## src/rtl/irq_dispatch.sv

```systemverilog
// Interrupt dispatcher: turns a priority-encoded request into a CPU
// req/ack/done handshake with source clear, hold-off and statistics.
module irq_dispatch #(
    parameter int N_SRC   = 8,
    parameter int IDW     = 3,
    parameter int HOLDOFF = 4,
    parameter int CNTW    = 8
) (
    input  logic             clk,
    input  logic             rst,
    input  logic             enc_valid,
    input  logic [IDW-1:0]   enc_code,
    output logic             irq_req,
    output logic [IDW-1:0]   irq_id,
    input  logic             irq_ack,
    input  logic             irq_done,
    output logic [N_SRC-1:0] clr_pulse,
    output logic             busy,
    output logic [CNTW-1:0]  serviced_cnt,
    output logic [CNTW-1:0]  spurious_cnt
);

    localparam logic [1:0] S_IDLE = 2'd0;
    localparam logic [1:0] S_REQ  = 2'd1;
    localparam logic [1:0] S_SVC  = 2'd2;
    localparam logic [1:0] S_HOLD = 2'd3;

    localparam int HW = (HOLDOFF > 2) ? $clog2(HOLDOFF) : 1;
    localparam int HL = (HOLDOFF > 0) ? HOLDOFF - 1 : 0;
    localparam logic [HW-1:0] HLOAD = HW'(HL);

    logic [1:0]       r_state;
    logic [IDW-1:0]   r_id;
    logic [HW-1:0]    r_hold;
    logic [N_SRC-1:0] r_clr;
    logic             r_req;
    logic             r_busy;
    logic [CNTW-1:0]  r_serv;
    logic [CNTW-1:0]  r_spur;

    logic [1:0]       w_next;
    logic [IDW-1:0]   w_id;
    logic [HW-1:0]    w_hold;
    logic [N_SRC-1:0] w_clr;
    logic             w_serv_inc;
    logic             w_spur_inc;

    // Inside REQ the ack test comes first, so it beats retarget and withdrawal
    always_comb begin
        w_next     = r_state;
        w_id       = r_id;
        w_hold     = r_hold;
        w_clr      = '0;
        w_serv_inc = 1'b0;
        w_spur_inc = 1'b0;
        unique case (r_state)
            S_IDLE: begin
                if (enc_valid) begin
                    w_id   = enc_code;
                    w_next = S_REQ;
                end
            end
            S_REQ: begin
                if (irq_ack) begin
                    w_next     = S_SVC;
                    w_clr      = N_SRC'(1) << r_id;
                    w_serv_inc = 1'b1;
                end else if (enc_valid) begin
                    if (enc_code > r_id) begin
                        w_id = enc_code;
                    end
                end else begin
                    w_next     = S_IDLE;
                    w_spur_inc = 1'b1;
                end
            end
            S_SVC: begin
                if (irq_done) begin
                    if (HOLDOFF == 0) begin
                        w_next = S_IDLE;
                    end else begin
                        w_next = S_HOLD;
                        w_hold = HLOAD;
                    end
                end
            end
            S_HOLD: begin
                if (r_hold == '0) begin
                    w_next = S_IDLE;
                end else begin
                    w_hold = r_hold - 1'b1;
                end
            end
            default: w_next = S_IDLE;
        endcase
    end

    always_ff @(posedge clk or posedge rst) begin
        if (rst) begin
            r_state <= S_IDLE;
            r_id    <= '0;
            r_hold  <= '0;
            r_clr   <= '0;
            r_req   <= 1'b0;
            r_busy  <= 1'b0;
            r_serv  <= '0;
            r_spur  <= '0;
        end else begin
            r_state <= w_next;
            r_id    <= w_id;
            r_hold  <= w_hold;
            r_clr   <= w_clr;
            r_req   <= (w_next == S_REQ);
            r_busy  <= (w_next != S_IDLE);
            if (w_serv_inc && !(&r_serv)) begin
                r_serv <= r_serv + 1'b1;
            end
            if (w_spur_inc && !(&r_spur)) begin
                r_spur <= r_spur + 1'b1;
            end
        end
    end

    assign irq_req      = r_req;
    assign irq_id       = r_id;
    assign clr_pulse    = r_clr;
    assign busy         = r_busy;
    assign serviced_cnt = r_serv;
    assign spurious_cnt = r_spur;

endmodule

```

## config.mk

```make
export PLATFORM = asap7
export DESIGN_NAME = irq_dispatch
export DESIGN_NICKNAME = d
export VERILOG_FILES = /design/src/rtl/irq_dispatch.sv
export SDC_FILE = /design/constraint.sdc
export NUM_CORES = 1
export LEC_CHECK = 0
export BUFFER_PORTS_ARGS = -buffer_cell BUFx3_ASAP7_75t_R
export CORE_ASPECT_RATIO = 1.2
export CORE_MARGIN = 1
export CORE_UTILIZATION = 57
export CORNER = WC
export CTS_CLUSTER_DIAMETER = 40
export DETAILED_ROUTE_END_ITERATION = 16
export GPL_TIMING_DRIVEN = 1
export MAX_ROUTING_LAYER = M5
export PLACE_DENSITY = 0.92
export SYNTH_ARGS = -nofsm -noshare
export SYNTH_HDL_FRONTEND = slang
export SYNTH_SLANG_ARGS = --single-unit
```

## constraint.sdc

```tcl
# times in ps, capacitances in fF
create_clock -name clk -period 600 [get_ports clk]
set_clock_uncertainty 5 [all_clocks]
set_input_delay 30 -clock clk [delete_from_list [all_inputs] [get_ports clk]]
set_output_delay 30 -clock clk [all_outputs]
set_load 2 [all_outputs]
```

==> results of run 1 <==
## how the worst min path moves through the flow
stage | start | to | slack, ps | cells past startpoint
2_1_floorplan | enc_code[2] | irq_id[2] | 36 | 1
3_3_place_gp | enc_code[2] | irq_id[2] | 62 | 2
3_5_place_dp | enc_code[2] | irq_id[2] | 62 | 2
4_1_cts | enc_code[0] | irq_id[0] | 3 | 4
5_1_grt | enc_code[0] | irq_id[0] | 0.1 | 4
6_report | enc_code[0] | irq_id[0] | 5 | 4
## synth_stat cells (all sizes together)
master	instances	area, um2
AOI21	2	0.233
OA22	1	0.146
DFFASRHQN	33	12.5
OR2	2	0.175
XNOR2	5	0.831
AOI22	3	0.437
NOR2	11	0.962
TIEHI	1	0.0437
AND3	9	0.787
OR3	10	0.875
INV	38	1.72
OR5	1	0.117
OR4	11	1.12
NAND2	3	0.262
AND2	4	0.350
OA211	2	0.233
NOR3	2	0.321
AND4	3	0.306
BUF	10	1.09
OA21	7	0.714
OAI21	4	0.467
AO32	1	0.117
AO21	7	0.612
## per-stage QoR
stage / area, um2 / setup slack, ps / std cells / total power (uW)
after floorplan: 25.8 / 220 / 202 / 169
final: 30.7 / 186 / 294 / 223
after detailed placement: 29.4 / 190 / 280 / 189
after global placement: 29.4 / 194 / 280 / 187
after global routing: 30.7 / 173 / 294 / 232
after CTS: 30.6 / 186 / 293 / 224
## registers in the layout (all words and copies together), names as in the netlist
register	count
clr_pulse	8
irq_id	3
spurious_cnt	8
busy	1
irq_req	1
r_hold	2
r_state	2
serviced_cnt	8
## worst max-delay path: cells and delay by family (launching register included)
kind	cells	cell delay, ps
buffers and inverters	1	30
and+or+nand+nor	2	186
DFF	1	144
xor gates and xnor gates	1	21
## layout by cell type (no fill, tap or decap), types with 2 or more instances in the layout
cell type and count:
XNOR2x1 2, OR4x1 11, NOR2x1 11, OR2x2 2
OR3x1 10, AND3x1 9, AOI21x1 2, OA211x2 2
AOI22x1 3, OAI21x1 4, AND4x1 3, DFFASRHQNx1 33
XNOR2x2 3, OA21x2 7, TIEHIx1 33, BUFx2 12
AO21x1 7, AND2x2 4, BUFx10 2, BUFx3 36
NOR3x1 2, INVx1 36, NAND2x1 3
## repair_timing
action	4_1_cts	5_1_grt
resized for setup	0	0
hold endpoints to repair	36	1
endpoints found under the setup margin	0	0
hold buffers	5	1
## power breakdown
part | internal [uW] | leakage (uW) | switching, uW
Sequential | 69.8 | 0.0777 | 23.4
Clock | 18.8 | 0.0141 | 16.0
Combinational | 49.3 | 0.197 | 45.1
## area by class of cell
cell class                      instances  area (um2)  area share (%)
Tie cell                               33        1.44            4.70
Multi-Input combinational cell         88        9.07            29.5
Tap cell                               52        1.52            4.94
Clock buffer                            8       0.846            2.75
Inverter                               38        1.74            5.65
Sequential cell                        33        12.5            40.7
Timing Repair Buffer                   42        3.59            11.7
## layer usage
layer  track usage, %  vias to the layer above
M2               16.0                      885
M7                  -                        -
M4               3.35                       18
M3               13.5                       97
M5               2.76                        0
M1                  -                      654
M6                  -                        0
## logic make-up (layout without fill, tap and decap cells)
| kind of cell | after synthesis | after routing |
|---|---|---|
| buffers and inverters | 48 | 88 |
| DFF | 33 | 33 |
| xor gates and xnor gates | 5 | 5 |
| other | 1 | 33 |
| and+or+nand+nor | 56 | 56 |
| AOI/OAI and AO/OA | 27 | 27 |
==> flow_summary_export.csv, run 1 <==
group,metric,value,unit
placed_design,hpwl,301,um
routing,top_layer,"M5",
logic_synthesis,synth_fa_ha_area_share,0,%
critical_path,rrSetupSlack,186,ps
critical_path,cp-endpoint,"spurious_cnt[3]",
power_and_ir_drop,p_per_area,7250,nW/um2
floorplanning,start_util,58.6,%
floorplanning,core_region_area,41.7,um2
sta,min_period,414,ps
sta,whs,5.23,ps
cells_and_area,final_layout_size_suffix_gt1_share,29.3,%
routing,wl_m2,141,um
sta,setup_violations,0,
routing,drtPass1Iterations,2,
critical_path,start_kind,"register",
routing,drc,0,
clock_network,cts_root_buf,"BUFx2",
sta,finalHoldViolCount,0,
critical_path,crit_path_start,"r_state[1]",
logic_synthesis,syn_area,24.4,um2
routing,drt_iter0_drc,46,
clock_network,cts.sinks,33,
power_and_ir_drop,ir_worst_vdd,0.00152,V
sta,tightest_slew,211,ps
logic_synthesis,syn_avg_cell_area,0.144,um2
floorplanning,die_y,9.17,um
logic_synthesis,synth-compound-area-share,12.1,%
logic_synthesis,ys.warnings.count,1,
logic_synthesis,ys_ff_latch,33,
clock_network,post_cts.repair.setup_buffers,0,
critical_path,critPathMaxFanout,9,
sta,fmax,2410,MHz
global_routing,grt_start_max_net_pins,34,
clock_network,tritoncts,"done",
routing,wl_m3,190,um
sta,setup-tns-final,0,ps
cells_and_area,fin_nets,249,
critical_path,r2r_end,"spurious_cnt[3]",
clock_network,htree_levels,2,
sta,slew_headroom,34.1,%
sta,fin_crit_sh,69.0,%
routing,dr_wl_m4,39,um
critical_path,r2r-start,"r_state[1]",
global_routing,grt_pass1_vias,1546,
clock_network,clk_latency,75,ps
cells_and_area,area_delta_synth_final,25.7,%
global_routing,grt_usage,9.37,%
logic_synthesis,synth_comb_area_leader,"simple AND/OR/NAND/NOR gates",
logic_synthesis,yosys.area_share.simple,21.6,%
logic_synthesis,synth.distinct_cells,28,
clock_network,clock_path_buffers,2,
cells_and_area,utilization,73.6,%
routing,viasPerCell,5.63,
critical_path,cp.required,642,ps
critical_path,slowest_delay,144,ps
critical_path,path_class,"register to register",
logic_synthesis,synth_xor_xnor_area_share,3.40,%
logic_synthesis,yosysSeqAreaShare,51.2,%
floorplanning,dieArea,73.2,um2
routing,wirelength,384,um
critical_path,arrival,456,ps
global_routing,grt_pass1_wl,662,um
floorplanning,io_pins,37,
floorplanning,row_count,26,
routing,drtAntennaViolNets,0,
critical_path,slowest_stage,"DFFASRHQNx1",
status,run_status,"finished, final reports clean",
sta,slew_viol_final,0,
clock_network,cts_buffers,5,
critical_path,cp-end-kind,"register",
critical_path,worstPathCellList,"INVx5 > OR4x1 > OR5x1 > XNOR2x1",
logic_synthesis,synth_cells,170,
cells_and_area,n_antenna_cell,0,
clock_network,clk_pin_slew_worst_paths,45,ps
global_routing,grt.overflow.total,0,
sta,rsz0062_at_grt,"false",
routing,wl_per_cell,1.31,um
critical_path,r2r_cells,4,
worst_hold_path,hp-class,"input pin to register",
placed_design,gp_congestion,0.559,
run,max_cap_violations,0,
cells_and_area,nFillCells,216,
placed_design,portBuffers,36,
power_and_ir_drop,power_leakage,0.289,uW
floorplanning,die_w,7.98,um
routing,routed-via-count,1654,
No activity file was read; power rests on OpenSTA's default activity.
==> inputs of run 2 (changes only) <==
--- a/config.mk
+++ b/config.mk
@@ -8,13 +8,13 @@
 export BUFFER_PORTS_ARGS = -buffer_cell BUFx3_ASAP7_75t_R
 export CORE_ASPECT_RATIO = 1.2
 export CORE_MARGIN = 1
-export CORE_UTILIZATION = 57
+export CORE_UTILIZATION = 55
 export CORNER = WC
 export CTS_CLUSTER_DIAMETER = 40
 export DETAILED_ROUTE_END_ITERATION = 16
 export GPL_TIMING_DRIVEN = 1
 export MAX_ROUTING_LAYER = M5
-export PLACE_DENSITY = 0.92
+export PLACE_DENSITY = 0.89
 export SYNTH_ARGS = -nofsm -noshare
 export SYNTH_HDL_FRONTEND = slang
 export SYNTH_SLANG_ARGS = --single-unit
==> constraint.sdc (replaced) <==
# times in ps, capacitances in fF
create_clock -name clk -period 420 [get_ports clk]
set_clock_uncertainty 5 [all_clocks]
set_input_delay 21 -clock clk [delete_from_list [all_inputs] [get_ports clk]]
set_output_delay 21 -clock clk [all_outputs]
set_load 2 [all_outputs]
==> run 2 against run 1 <==
Core utilization grew 0.20 points. Global-route usage shrank 0.22 points. Wire length grew 5.2%. Critical path depth is the same. First-iteration DRC count shrank 46%. Sequential cell count is the same. Design area grew 2.1%. Hold slack is essentially flat. Register-to-register slack lost 150 ps.
==> flow_summary_export.csv, run 2 (synthesized netlist as in run 1, its figures left out) <==
group,metric,value,unit
sta,rsz0062_at_grt,"false",
sta,slew_headroom,31.9,%
floorplanning,row_count,26,
critical_path,rrSetupSlack,36,ps
routing,drtAntennaViolNets,0,
cells_and_area,layout_common_cells,"INVx1, BUFx3, DFFASRHQNx1, TIEHIx1, BUFx2",
critical_path,path_class,"register to register",
routing,drc,0,
clock_network,htree_levels,2,
placed_design,portBuffers,36,
sta,setup-tns-final,0,ps
sta,fin_crit_sh,91.4,%
placed_design,dp_cells,290,
global_routing,grt_start_max_net_pins,34,
sta,tightest_slew,218,ps
cells_and_area,n_antenna_cell,0,
routing,wirelength,404,um
cells_and_area,area_delta_synth_final,28.3,%
routing,wl_per_cell,1.32,um
critical_path,r2r-start,"r_state[1]",
sta,setup_violations,0,
critical_path,critPathMaxFanout,9,
status,run_status,"finished, final reports clean",
critical_path,slowest_stage,"DFFASRHQNx1",
sta,slew_viol_final,0,
routing,routed-via-count,1729,
critical_path,arrival,425,ps
clock_network,clock_path_buffers,2,
power_and_ir_drop,p_per_area,10200,nW/um2
worst_hold_path,hold_path_depth,4,
cells_and_area,fin_nets,260,
clock_network,cts.sinks,33,
routing,viasPerCell,5.67,
power_and_ir_drop,power_leakage,0.296,uW
floorplanning,start_util,57.6,%
global_routing,grt_usage,9.15,%
clock_network,post_cts.repair.setup_buffers,0,
floorplanning,core_region_area,42.5,um2
global_routing,grt.overflow.total,0,
critical_path,worstPathCellList,"INVx5 > OR4x1 > OR5x1 > XNOR2x1",
floorplanning,io_pins,37,
placed_design,hpwl,316,um
critical_path,cp.required,461,ps
critical_path,r2r_end,"spurious_cnt[3]",
clock_network,tritoncts,"done",
sta,min_period,384,ps
global_routing,grt_pass1_vias,1637,
critical_path,r2r_cells,4,
floorplanning,die_w,8.08,um
critical_path,start_kind,"register",
cells_and_area,nFillCells,221,
worst_hold_path,hp-class,"input pin to register",
placed_design,pre_cts_slack,44.0,ps
placed_design,gp_congestion,0.543,
floorplanning,die_y,9.30,um
floorplanning,dieArea,75.2,um2
clock_network,clk_pin_slew_worst_paths,49,ps
sta,finalHoldViolCount,0,
worst_hold_path,min_to,"irq_id[2]",
cells_and_area,final_layout_size_suffix_gt1_share,32.4,%
critical_path,cp-end-kind,"register",
power_and_ir_drop,ir_worst_vdd,0.00225,V
worst_hold_path,hp-start,"enc_valid",
clock_network,cts_root_buf,"BUFx2",
routing,drtPass1Iterations,2,
clock_network,clk_latency,75,ps
critical_path,slowest_delay,115,ps
routing,drt_iter0_drc,25,
global_routing,grt_pass1_wl,689,um
clock_network,cts_buffers,5,
sta,fin_ws,36.1,ps
run,max_cap_violations,0,
cells_and_area,stdcell_count,305,
sta,fmax,2600,MHz
## run 2: cell types whose count changed in the layout (fill, tap and decap cells not counted)
cell    change
BUFx2      +11
BUFx8       +1
INVx3       +1
BUFx10      -2
## run 2: report_power, final
group          switching [uW]  leakage [uW]  internal, uW  total, uW
Clock                    23.0        0.0100          18.3       41.4
Sequential               21.3        0.0777          99.7        121
Combinational            78.9         0.209          78.6        158
Total                     123         0.296           197        320
## run 2: how the worst max path moves through the flow
| stage | from | to | slack, ps | depth (start not counted) |
|---|---|---|---|---|
| after floorplan | serviced_cnt[0] | serviced_cnt[5] | 40 | 5 |
| after global placement | serviced_cnt[1] | serviced_cnt[6] | 50 | 4 |
| after detailed placement | serviced_cnt[1] | serviced_cnt[6] | 44 | 4 |
| after CTS | r_state[1] | spurious_cnt[3] | 38 | 4 |
| after global routing | r_state[1] | spurious_cnt[3] | 29 | 4 |
| final | r_state[1] | spurious_cnt[3] | 36 | 4 |
## run 2: worst max-delay path, delay by kind of cell (launching register included)
kind / cells / cell delay [ps]
DFF: 1 / 115
buffers and inverters: 1 / 23
and+or+nand+nor: 2 / 188
xor gates and xnor gates: 1 / 21
## run 2: per-layer routing
layer	GRT usage [%]	wire length [um]	part of all wire, %	vias up
M1	-	-	-	675
M2	15.7	154	38	940
M3	13.8	206	51	97
M4	2.06	29	7.2	17
M5	2.81	14	3.5	0
M6	-	0	0	0
M7	-	0	0	-
## run 2: cell type report
cell class | instances | area, um2 | area share (%)
Clock inverter | 1 | 0.0729 | 0.233
Clock buffer | 7 | 0.612 | 1.95
Multi-Input combinational cell | 88 | 9.07 | 28.9
Inverter | 38 | 1.74 | 5.53
Timing Repair Buffer | 53 | 4.39 | 14.0
Tie cell | 33 | 1.44 | 4.60
Sequential cell | 33 | 12.5 | 39.9
Tap cell | 52 | 1.52 | 4.84
## run 2: timing repair
action	CTS	global route
endpoints found under the hold margin	39	0
gates resized for setup	0	0
hold buffers	7	0
## run 2: through the flow
step | util [%] | hold WS [ps] | instance area (um2) | power, uW
floorplan | - | 26.6 | 25.8 | 241
finish | 73.8 | 5.19 | 31.3 | 320
global placement | 71.0 | 54.0 | 30.2 | 278
global route | 73.8 | 0.877 | 31.3 | 333
CTS | 73.8 | 3.30 | 31.3 | 322
detailed placement | 71.0 | 53.8 | 30.2 | 280
